**src/rtl/dutmem_arb2.sv**
```systemverilog
// Round-robin arbiter and zero-fill init sequencer for the single-port dutmem RAM.
// Ports A and B share the RAM. A read accepted in cycle N returns data in cycle N+1.
module dutmem_arb2 #(
  parameter int unsigned DWIDTH  = 32,
  parameter int unsigned AWIDTH  = 10,
  parameter int unsigned DEPTH   = (1 << AWIDTH),
  parameter bit          INIT_EN = 1'b1
) (
  input  logic              clk,
  input  logic              rst,
  input  logic              a_valid,
  output logic              a_ready,
  input  logic              a_we,
  input  logic [AWIDTH-1:0] a_addr,
  input  logic [DWIDTH-1:0] a_din,
  output logic              a_rvalid,
  output logic [DWIDTH-1:0] a_rdata,
  input  logic              b_valid,
  output logic              b_ready,
  input  logic              b_we,
  input  logic [AWIDTH-1:0] b_addr,
  input  logic [DWIDTH-1:0] b_din,
  output logic              b_rvalid,
  output logic [DWIDTH-1:0] b_rdata,
  output logic              mem_ce,
  output logic              mem_we,
  output logic [AWIDTH-1:0] mem_addr,
  output logic [DWIDTH-1:0] mem_din,
  input  logic [DWIDTH-1:0] mem_dout,
  output logic              init_done
);

  localparam logic [1:0] S_INIT = 2'b01;
  localparam logic [1:0] S_RUN  = 2'b10;
  localparam logic [AWIDTH-1:0] LAST_ADDR = AWIDTH'(DEPTH - 1);

  logic [1:0]        state;
  logic [1:0]        state_nx;
  logic [AWIDTH-1:0] init_cnt;
  logic              last_grant;  // 0: A won last, 1: B won last
  logic              grant_a;
  logic              grant_b;

  always_ff @(posedge clk) begin
    if (rst) state <= INIT_EN ? S_INIT : S_RUN;
    else     state <= state_nx;
  end

  // Next state, grant selection and RAM drive
  always_comb begin
    state_nx = state;
    grant_a  = 1'b0;
    grant_b  = 1'b0;
    mem_ce   = 1'b0;
    mem_we   = 1'b0;
    mem_addr = '0;
    mem_din  = '0;
    case (state)
      S_INIT: begin
        mem_ce   = 1'b1;
        mem_we   = 1'b1;
        mem_addr = init_cnt;
        if (init_cnt == LAST_ADDR) state_nx = S_RUN;
      end
      S_RUN: begin
        if (a_valid && (!b_valid || last_grant)) grant_a = 1'b1;
        else if (b_valid)                         grant_b = 1'b1;
        if (grant_a) begin
          mem_ce   = 1'b1;
          mem_we   = a_we;
          mem_addr = a_addr;
          mem_din  = a_din;
        end else if (grant_b) begin
          mem_ce   = 1'b1;
          mem_we   = b_we;
          mem_addr = b_addr;
          mem_din  = b_din;
        end
      end
      default: state_nx = S_INIT;
    endcase
  end

  assign a_ready = grant_a;
  assign b_ready = grant_b;
  assign a_rdata = mem_dout;
  assign b_rdata = mem_dout;

  // Sweep counter, fairness pointer and read-response tracking
  always_ff @(posedge clk) begin
    if (rst) begin
      init_cnt   <= '0;
      last_grant <= 1'b1;
      a_rvalid   <= 1'b0;
      b_rvalid   <= 1'b0;
      init_done  <= !INIT_EN;
    end else begin
      if (state == S_INIT) begin
        init_cnt <= init_cnt + AWIDTH'(1);
        if (init_cnt == LAST_ADDR) init_done <= 1'b1;
      end
      if (grant_a)      last_grant <= 1'b0;
      else if (grant_b) last_grant <= 1'b1;
      a_rvalid <= grant_a & ~a_we;
      b_rvalid <= grant_b & ~b_we;
    end
  end

endmodule

```
**config.mk**
```make
export PLATFORM = asap7
export DESIGN_NAME = dutmem_arb2
export DESIGN_NICKNAME = d
export VERILOG_FILES = /design/src/rtl/dutmem_arb2.sv
export SDC_FILE = /design/constraint.sdc
export NUM_CORES = 1
export LEC_CHECK = 0
export CORE_MARGIN = 1
export CORE_UTILIZATION = 35
export CORNER = BC
export DETAILED_ROUTE_END_ITERATION = 8
export DONT_BUFFER_PORTS = 1
export PLACE_DENSITY_LB_ADDON = 0.12
export SYNTH_ARGS = -nofsm -noshare
export SYNTH_HDL_FRONTEND = slang
export SYNTH_SLANG_ARGS = --single-unit
```
**constraint.sdc**
```tcl
# times in ps, capacitances in fF
create_clock -name clk -period 170 [get_ports clk]
set_input_delay 8.5 -clock clk [delete_from_list [all_inputs] [get_ports clk]]
set_output_delay 8.5 -clock clk [all_outputs]
set_load 3 [all_outputs]
```
# After elaboration in Yosys (flattened, before gate mapping)
# Index checks and enable logic that the tools add are counted.
[op_classes] add_sub_neg=1 eq_ne=4 muxes=23 bitwise_logic=5 reduce_logical=6
[op_table] cell="32-bit 2-to-1 mux" n=3
[op_table] cell="10-bit 2-to-1 mux" n=2
[op_table] cell="10-bit case mux with 2 select lines" n=1
[op_table] cell="1-bit 2-to-1 mux" n=13
[op_table] cell="10-bit by 1-bit adder with 10-bit output (second input constant)" n=1
[op_table] cell="10-bit == test (second input constant)" n=1
[op_table] cell="1-bit case mux with 2 select lines" n=2
[op_table] cell="2-bit case mux with 2 select lines" n=1
[op_table] cell="2-bit AND reduction" n=2
[op_table] cell="1-bit NOT" n=3
[op_table] cell="1-bit bitwise AND" n=2
[op_table] cell="2-bit by 1-bit == test with 1-bit output (second input constant)" n=1
[op_table] cell="2-bit == test (second input constant)" n=1
[op_table] cell="2-bit 2-to-1 mux" n=1
[op_table] cell="2-bit by 1-bit inequality test with 1-bit output (second input constant)" n=1
[op_table] cell="2-bit nonzero test" n=1
[op_table] cell="1-bit logical AND" n=1
[op_table] cell="1-bit zero test" n=1
[op_table] cell="1-bit logical OR" n=1
[totals] ff_bits=16 input_bits=122 output_inout_bits=113 word_cells=45

# Logic depth before layout (Yosys ltp)
# Gate-level depths: netlist of run 1.
[depth] ltp_word=8 mapped_depth=6 depth_no_buf=4

# Least setup slack after synthesis of run 1
# No wires, ideal clock.
[synth_path] path_kind="reg2out" from="register state[1]" to="output port mem_addr[5]" arrival_ps=173.0 path_slack_ps=-11.5 path_stages_with_launch=7 n_path_buf=2 path_cell_list="DFFHQNx1 -> INVx2 -> AND2x2 -> OA211x2 -> BUFx3 -> BUFx2 -> AO222x2"
[synth_between] elab_chain_cells=2 word_cells_on_any_way=3
[synth_lines] element="start: declaration" line_no="37" source="logic [1:0] state;"
[synth_lines] element="start signal: assignment" line_no="45" source="if (rst) state <= INIT_EN ? S_INIT : S_RUN;"
[synth_lines] element="start signal: assignment" line_no="46" source="else state <= state_nx;"
[synth_lines] element="2-bit == test or 2-bit by 1-bit == test with 1-bit output (tied branches)" line_no="58" source="case (state)"
[synth_lines] element="10-bit case mux with 2 select lines (*)" line_no="58"
[synth_lines] element="end: declaration" line_no="27" source="output logic [AWIDTH-1:0] mem_addr,"
# Every way passes the cells marked *; elsewhere a longest branch is shown, timed or not.

# Final worst setup path of run 1
[layout_path] from="register state[1]" to="output port mem_addr[4]"
# Same word-level chain as after synthesis.

==> run_results.csv, run 1 <==
group,metric,value,unit
outcome,status,"complete, but fails checks",
outcome,violations,"setup timing",
place,io_buffers,0,
timing,max_freq,4.89,GHz
timing,max_slew_margin,80.5,%
floorplan,io_pins,235,
floorplan,fp-row-count,29,
timing,final-max-slew-violation-count,0,
timing,layout_setup_ws,-34.3,ps
synthesis,synthTopCellsByArea,"BUFx2 (24%), DFFHQNx1 (21%), AO22x1 (19%)",
floorplan,core_area,62.6,um^2
worst_setup_path,r2r_end,"init_cnt[7]",
grt,grt_remaining_overflow,0,
timing,min_period_over_period,120,%
synthesis,synth_cell_types,25,
timing,worst_pin_slew,62.4,ps
synthesis,synth_ff_type,"DFFHQNx1",
route,drt_first_pass_iters,4,
timing,finalSetupTns,-1331,ps
grt,gr-usage-all-layers,7.27,%
synthesis,ys_warn_count,1,
synthesis,synth_area,22.5,um^2
grt,grt_max_degree,46,
finish,area_growth,1.62,%
finish,layout.nets,293,
timing,fin_hold_ws,5.06,ps
clock_network,cts_inserted_buffers,3,
route,wl,698,um
pwr,p_leak,16.1,nW
clock_network,cts_max_path_buffers,2,
grt,grt_pass1_wl,925,um
timing,rsz0062_at_grt,"true",
route,dr.first_iter.drc_count,40,
floorplan,fp.dieH,10.0,um
worst_setup_path,rr_startpoint,"init_cnt[1]",
worst_setup_path,worstSetupEndpoint,"mem_addr[4]",
route,drc,0,
synthesis,synth_area_leader_cell,"BUFx2",
synthesis,yosysSeqAreaShare,20.7,%
pwr,p_per_area,11300,mW/mm^2
worst_setup_path,critPathArrivalTime,196,ps
clock_network,insertion_delay,32,ps
place,detailedPlace.worstSlack,-2.41,ps
route,ant_nets,0,
finish,antenna_cells,0,
synthesis,avgSynthCellArea,0.109,um^2
worst_setup_path,r2r_slack,1,ps
route,wire_per_inst,3.06,um
route,avgViaCountPerCell,7.73,
worst_setup_path,reg2regPathDepth,5,
worst_setup_path,crit_required,162,ps
finish,design_area,22.9,um^2
clock_network,cts_tree,"done",
synthesis,syn_inst,207,
floorplan,die_w,10.0,um
worst_setup_path,crit_type,"flop to output pin",
worst_setup_path,critPathLaunch,"state[1]",
route,vias,1763,
clock_network,cts_root_buf,"BUFx2",
flow_run,drv_cap,0,
finish,post-route-util,36.6,%
synthesis,synth-seq-cells,16,
grt,grt_pass1_vias,1714,
floorplan,start_util,36.0,%
synthesis,netlist.area_leader.share,24.0,%
timing,finClkSkew,2.10,ps
floorplan,dieArea,100,um^2
worst_setup_path,critPathLaunchType,"flop",
worst_setup_path,cp_max_fo,12,
timing,hold_viol_final,0,
place,placed_area,20.0,um^2
clock_network,cts_max_level,1,
clock_network,cts.sinks,16,
clock_network,clk_pin_slew,21,ps
pwr,vdd_drop_max,0.00297,V
place,hpwl,550,um
synthesis,synthArstFlopShare,0,%
finish,drive_gt1_share,50.6,%
worst_setup_path,endpoint_kind,"output pin",
synthesis,syn_nets,329,
timing,setup_violations,46,
timing,period_needed,204,ps
place,gp_congestion,0.519,
min_path,hold_path.class,"input port to flop",
[per-layer routing]
metal / wire length, um / track usage [%] / up-vias
M4: 125 / 6.16 / 129
M3: 267 / 13.0 / 169
M7: 0 / 0 / -
M6: 16 / 1.96 / 0
M2: 201 / 12.1 / 819
M5: 86 / 3.70 / 38
M1: - / - / 608
[flip-flops by register name, summed over array words and instances, names as in the netlist]
signal and flops:
init_done 1, b_rvalid 1, last_grant 1, state 2, a_rvalid 1, init_cnt 10
[power breakdown]
part	leakage, nW	switching, W	total, W	internal [W]
logic	13.4	0.0000129	0.0000278	0.0000149
clock network	0.217	0.0000465	0.0000845	0.0000380
registers	2.54	0.00000145	0.000145	0.000144
[cells in the final DEF (no fill, tap or decap), types with 2 or more instances in the layout]
cell      netlist  routed
INVx1          21      21
AO22x1         32      16
AO22x2          0      16
DFFHQNx1       16      16
BUFx3           3      16
BUFx2          74      15
AO222x2        10      10
AND3x1          9       9
AO21x1          7       7
BUFx6f          0       6
NOR2x1          4       4
AND2x2          4       3
OR3x1           3       3
OR4x2           3       3
OA211x2         2       2
OR5x1           2       2
AO31x2          2       2
NAND2x1         2       2
OR3x4           2       2
OA21x2          2       2
AOI21x1         2       2
[cell type report]
class / count / area, um^2
fillers: 314 / 39.7
multi-input cells: 92 / 11.7
flip-flops and latches: 16 / 4.67
repair buffers: 36 / 3.51
well taps: 58 / 1.69
inverters: 22 / 0.977
clock buffers: 4 / 0.335
[worst min-delay path by stage]
stage / from / end / slack [ps] / cells after the start
final: rst / state[0] / 5 / 3
after floorplan: a_we / a_rvalid / 12 / 2
after global routing: rst / state[0] / 5 / 3
after CTS: rst / state[0] / 5 / 3
after detailed placement: rst / state[1] / 4 / 1
after global placement: rst / state[1] / 4 / 1
[stage by stage]
| step | instances | total power, W |
|---|---|---|
| after floorplan | 207 | 0.000231 |
| after global placement | 202 | 0.000171 |
| after detailed placement | 202 | 0.000171 |
| after CTS | 224 | 0.000258 |
| after global routing | 228 | 0.000263 |
| final | 228 | 0.000257 |
[cell families after synthesis]
kind of cell	count (synthesis)	synth area share [%]
compound gates	59	35.4
xor+xnor	1	0.712
buf+inv	99	29.5
flops	16	20.7
simple gates	32	13.7
[Yosys cell counts (3+ instances only)]
| master | count |
|---|---|
| AND2x2 | 4 |
| OR4x2 | 3 |
| INVx1 | 21 |
| AND3x1 | 9 |
| DFFHQNx1 | 16 |
| AO22x1 | 32 |
| NOR2x1 | 4 |
| OR3x1 | 3 |
| AO222x2 | 10 |
| AO21x1 | 7 |
| BUFx2 | 74 |
| BUFx3 | 3 |
[repair_timing]
action | in CTS | in global routing
hold endpoints to repair | 14 | 0
resized for setup | 9 | 20
setup endpoints to repair | 49 | 48
hold buffers | 11 | 0
pin swaps | 10 | 11
setup buffers | 6 | 0
gates cloned | 1 | 4
[worst max-delay path: stages (launching register included)]
cell,delay [ps]
DFFHQNx1,44
INVx2,8
AND2x4,15
OA211x2,37
BUFx12f,19
AO222x2,37
(Power assumes the default switching activity.)
==> run 2: changes to the inputs <==
- CORE_ASPECT_RATIO: unset -> 1.25
==> run 2 against run 1 <==
Against the previous run: the run still ends with setup timing unresolved; clock skew rose by 0.057 ps; worst setup slack better by 3.6 ps; total power rose by 0.32%; design area down 1.7%; largest cell class unchanged; non-clock buffer count decreased by 2; via count shrank 0.40%.
==> run_results.csv, run 2 (synthesis gave the netlist of run 1 again) <==
group,metric,value,unit
timing,fin_hold_ws,5.92,ps
floorplan,fp.dieH,11.0,um
place,io_buffers,0,
timing,layout_setup_ws,-30.7,ps
floorplan,fp-row-count,32,
route,wl,675,um
worst_setup_path,rr_startpoint,"state[1]",
clock_network,cts_tree,"done",
pwr,p_per_area,11500,mW/mm^2
grt,grt_remaining_overflow,0,
timing,worst_pin_slew,63.1,ps
worst_setup_path,r2r_slack,-6,ps
worst_setup_path,critPathArrivalTime,192,ps
clock_network,cts_root_buf,"BUFx2",
pwr,vdd_drop_max,0.00262,V
worst_setup_path,critPathLaunchType,"flop",
floorplan,io_pins,235,
worst_setup_path,crit_required,162,ps
worst_setup_path,critical-path-max-stage-delay,44,ps
route,drc,0,
pwr,p_leak,15.0,nW
finish,area_growth,-0.0671,%
finish,largest_reg_flops,10,
finish,layout.nets,291,
route,avgViaCountPerCell,7.57,
floorplan,dieArea,101,um^2
outcome,status,"complete, but fails checks",
grt,grt_pass1_wl,953,um
timing,hold_viol_final,0,
worst_setup_path,slowest_stage,"DFFHQNx1",
timing,max_freq,4.98,GHz
finish,top_register,"init_cnt",
min_path,hold_path.class,"input port to flop",
place,hpwl,551,um
place,gp_congestion,0.528,
timing,min_period_over_period,118,%
finish,reg.largest.list,"init_cnt x10, state x2",
timing,period_needed,201,ps
clock_network,insertion_delay,33,ps
clock_network,cts_max_path_buffers,2,
timing,final-max-slew-violation-count,0,
finish,regArea,4.68,um^2
floorplan,die_w,9.17,um
route,wire_per_inst,2.91,um
timing,rsz0062_at_grt,"true",
clock_network,cts_max_level,1,
clock_network,clk_pin_slew,22,ps
route,vias,1756,
worst_setup_path,critPathLaunch,"state[1]",
finish,final_cell_mix,"AO22x1 (27), INVx1 (21), BUFx2 (17)",
floorplan,start_util,36.6,%
route,ant_nets,0,
worst_setup_path,cp_cell_sequence,"INVx2, AND2x4, OA211x2, BUFx4f, AO222x2",
route,dr.first_iter.drc_count,32,
worst_setup_path,endpoint_kind,"output pin",
flow_run,drv_cap,0,
route,drt_first_pass_iters,3,
outcome,violations,"setup timing",
finish,multi_input_area,11.5,um^2
finish,layout_commonest_cell,"AO22x1",
finish,fill_cells,293,
grt,gr-usage-all-layers,7.56,%
clock_network,cts.sinks,16,
timing,max_slew_margin,80.3,%
grt,grt_max_degree,18,
timing,finClkSkew,2.16,ps
worst_setup_path,crit_type,"flop to output pin",
worst_setup_path,cp_max_fo,12,
timing,setup_violations,51,
clock_network,cts_inserted_buffers,3,
min_path,min_from,"rst",
grt,grt_pass1_vias,1738,
pwr,finalPower,0.000258,W
floorplan,core_area,61.6,um^2
finish,drive_gt1_share,43.5,%
place,detailedPlace.worstSlack,0.765,ps
finish,antenna_cells,0,
==> run 2: cell types whose count changed in the layout (fill, tap and decap cells not counted) <==
cell      before  now
BUFx4          1    0
AO221x2        1    0
BUFx2         15   17
BUFx3         16   13
AO22x2        16    5
BUFx12f        1    0
DFFHQNx2       0    1
BUFx4f         1    3
AO22x1        16   27
BUFx6f         6    5
AO221x1        0    1
DFFHQNx1      16   15
==> run 2: repair_timing <==
| action | CTS | global route |
|---|---|---|
| setup endpoints to repair | 46 | 51 |
| resized for setup | 14 | 3 |
| gates cloned | 5 | 0 |
| hold buffers | 11 | 0 |
| setup buffers | 4 | 1 |
| endpoints found under the hold margin | 14 | 0 |
| pin swaps | 12 | 7 |
==> run 2: path summary, 6_finish.rpt <==
check,cells past startpoint,end
worst max-delay path,5,mem_addr[5]
worst min register to register,1,init_done
worst min-delay path,3,state[0]
worst max register to register,5,state[0]
==> run 2: area by class of cell <==
type | count | area share [%]
multi-input cells | 92 | 51.2
repair buffers | 34 | 13.9
clock buffers | 4 | 1.49
inverters | 22 | 4.34
flip-flops and latches | 16 | 20.8
well taps | 64 | 8.30
==> run 2: report_power, final <==
group / switching (W) / leakage, nW / internal, W / total [W]
registers: 0.00000136 / 2.56 / 0.000144 / 0.000145
clock network: 0.0000476 / 0.217 / 0.0000381 / 0.0000856
logic: 0.0000128 / 12.2 / 0.0000148 / 0.0000276
==> run 2: worst max-delay path, delay by kind of cell, from the launching register on <==
family / cells / cell delay [ps]
AOI/OAI and AO/OA: 2 / 68
buffers and inverters: 2 / 29
DFF: 1 / 44
and+or+nand+nor: 1 / 15
==> run 2: per-layer routing <==
metal | vias up | GRT usage, % | wire, um
M1 | 604 | - | -
M2 | 804 | 11.7 | 178
M3 | 180 | 13.9 | 277
M7 | - | 0 | 0
M5 | 48 | 5.85 | 94
M6 | 0 | 1.59 | 11
M4 | 120 | 5.20 | 114
==> run 2: per-stage QoR <==
step | cells | instance area, um^2 | TNS [ps] | utilization (%)
finish | 232 | 22.5 | -1235 | 36.5
global route | 232 | 22.5 | -1574 | 36.5
CTS | 231 | 22.2 | -1370 | 36.0
detailed placement | 207 | 20.0 | 0 | 32.5
global placement | 207 | 20.0 | 0 | 32.5
floorplan | 207 | 22.8 | -1.70 | -
==> run 3: changes to the inputs <==
- CELL_PAD_IN_SITES_DETAIL_PLACEMENT: unset -> 1
- CELL_PAD_IN_SITES_GLOBAL_PLACEMENT: unset -> 1
- TNS_END_PERCENT: unset -> 10
==> run 3 against run 2 <==
Against the previous run: the flow still finishes with violations (setup timing); first-iteration DRC count up 34%; sequential share of layout area up 1.2 points; critical endpoint is now mem_addr[1]; flip-flop and latch count unchanged; utilization down 2.1 points; sequential power about the same.
==> run_results.csv, run 3 (synthesis gave the netlist of run 1 again) <==
group,metric,value,unit
timing,fin_hold_ws,0.226,ps
timing,max_slew_margin,80.3,%
finish,reg.largest.list,"init_cnt x10, state x2",
timing,finalSetupTns,-1122,ps
place,io_buffers,0,
outcome,violations,"setup timing",
worst_setup_path,reg2regPathDepth,4,
timing,hold_viol_final,0,
worst_setup_path,rr_startpoint,"init_cnt[1]",
worst_setup_path,critPathLaunchType,"flop",
worst_setup_path,critPathArrivalTime,191,ps
place,hpwl,573,um
timing,worst_pin_slew,63.1,ps
worst_setup_path,crit_type,"flop to output pin",
clock_network,cts_max_path_buffers,2,
grt,grt_pass1_vias,1653,
worst_setup_path,critical-path-max-stage-delay,44,ps
grt,grt_pass1_wl,952,um
finish,antenna_cells,0,
finish,multi_input_area,11.5,um^2
route,drt_first_pass_iters,4,
route,drc,0,
route,ant_nets,0,
timing,period_needed,199,ps
outcome,status,"complete, but fails checks",
timing,min_period_over_period,117,%
timing,finClkSkew,1.84,ps
worst_setup_path,critPathLaunch,"state[1]",
finish,final_cell_mix,"AO22x1 (28), INVx1 (21), DFFHQNx1 (16)",
pwr,vdd_drop_max,0.00214,V
finish,regArea,4.67,um^2
route,wire_per_inst,2.99,um
timing,setup_violations,47,
floorplan,io_pins,235,
worst_setup_path,cp_max_fo,33,
pwr,p_leak,13.3,nW
finish,layout.nets,279,
route,vias,1673,
finish,largest_reg_flops,10,
floorplan,start_util,36.6,%
worst_setup_path,r2r_slack,-0.8,ps
finish,layout_commonest_cell,"AO22x1",
finish,drive_gt1_share,37.4,%
worst_setup_path,r2r_end,"init_done",
worst_setup_path,worstSetupEndpoint,"mem_addr[1]",
clock_network,cts_inserted_buffers,3,
clock_network,cts_max_level,1,
clock_network,cts_root_buf,"BUFx2",
floorplan,die_w,9.17,um
worst_setup_path,cp_cell_sequence,"INVx2, AND2x4, OA211x2, BUFx6f, AO222x2",
route,wl_m4,108,um
finish,fill_cells,348,
pwr,finalPower,0.000240,W
grt,grt_max_degree,35,
clock_network,cts.sinks,16,
floorplan,fp-row-count,32,
floorplan,dieArea,101,um^2
route,drt-m2-wl,185,um
grt,grt_remaining_overflow,0,
timing,rsz0062_at_grt,"true",
clock_network,clk_pin_slew,20,ps
route,wl,655,um
route,dr.first_iter.drc_count,43,
clock_network,insertion_delay,32,ps
min_path,hold_path.class,"input port to flop",
timing,max_freq,5.02,GHz
pwr,p_per_area,11300,mW/mm^2
floorplan,fp.dieH,11.0,um
finish,area_growth,-5.83,%
worst_setup_path,crit_required,162,ps
place,gp_congestion,0.509,
floorplan,core_area,61.6,um^2
route,avgViaCountPerCell,7.64,
route,dr_wl_m3,265,um
worst_setup_path,endpoint_kind,"output pin",
clock_network,cts_tree,"done",
flow_run,drv_cap,0,
finish,top_register,"init_cnt",
timing,layout_setup_ws,-29.1,ps
grt,gr-usage-all-layers,7.46,%
timing,final-max-slew-violation-count,0,
worst_setup_path,slowest_stage,"DFFHQNx1",
-- run 3: how the worst min path moves through the flow --
stage | to | cells past startpoint | startpoint
finish | last_grant | 3 | a_valid
global route | init_done | 3 | rst
CTS | last_grant | 3 | a_valid
detailed placement | state[1] | 1 | rst
global placement | state[1] | 1 | rst
floorplan | a_rvalid | 2 | a_we
-- run 3: critical path: cells and delay by family, from the launching register on --
family / cells / cell delay (ps)
buf+inv: 2 / 27
compound gates: 2 / 66
simple gates: 1 / 16
flops: 1 / 44
-- run 3: metal layers --
layer | part of all wire (%) | vias up | global-route usage [%]
M5 | 13 | 48 | 5.35
M1 | - | 579 | -
M6 | 1.5 | 0 | 1.47
M7 | 0 | - | 0
M3 | 40 | 172 | 13.8
M4 | 16 | 114 | 5.24
M2 | 28 | 760 | 11.9
-- run 3: through the flow --
stage          util [%]  instance area (um^2)  worst slack, ps  std cells
2_1_floorplan         -                  22.8           -0.566        207
4_1_cts            34.1                  21.0            -27.9        219
3_3_place_gp       32.4                  19.9             3.50        206
6_report           34.4                  21.2            -29.1        219
5_1_grt            34.4                  21.2            -33.0        219
3_5_place_dp       32.4                  19.9             2.47        206
-- run 3: what timing repair did --
item | in CTS | in global routing
hold endpoints to repair | 8 | 0
setup endpoints to repair | 46 | 50
pin swaps | 10 | 3
setup buffers | 1 | 0
gates resized for setup | 4 | 3
hold buffers | 9 | 0
-- run 3: area by class of cell --
| cell class | count | share of cell area, % |
|---|---|---|
| multi-input combinational | 92 | 54.3 |
| sequential | 16 | 22.0 |
| timing repair buffer | 22 | 9.28 |
| tap | 64 | 8.80 |
| inverter | 22 | 4.61 |
| clock buffer | 3 | 1.03 |
-- run 3: power by group --
group	internal, W	switching [W]	total (W)
Clock	0.0000241	0.0000433	0.0000674
Sequential	0.000144	0.00000133	0.000145
Combinational	0.0000145	0.0000127	0.0000272
Total	0.000182	0.0000573	0.000240
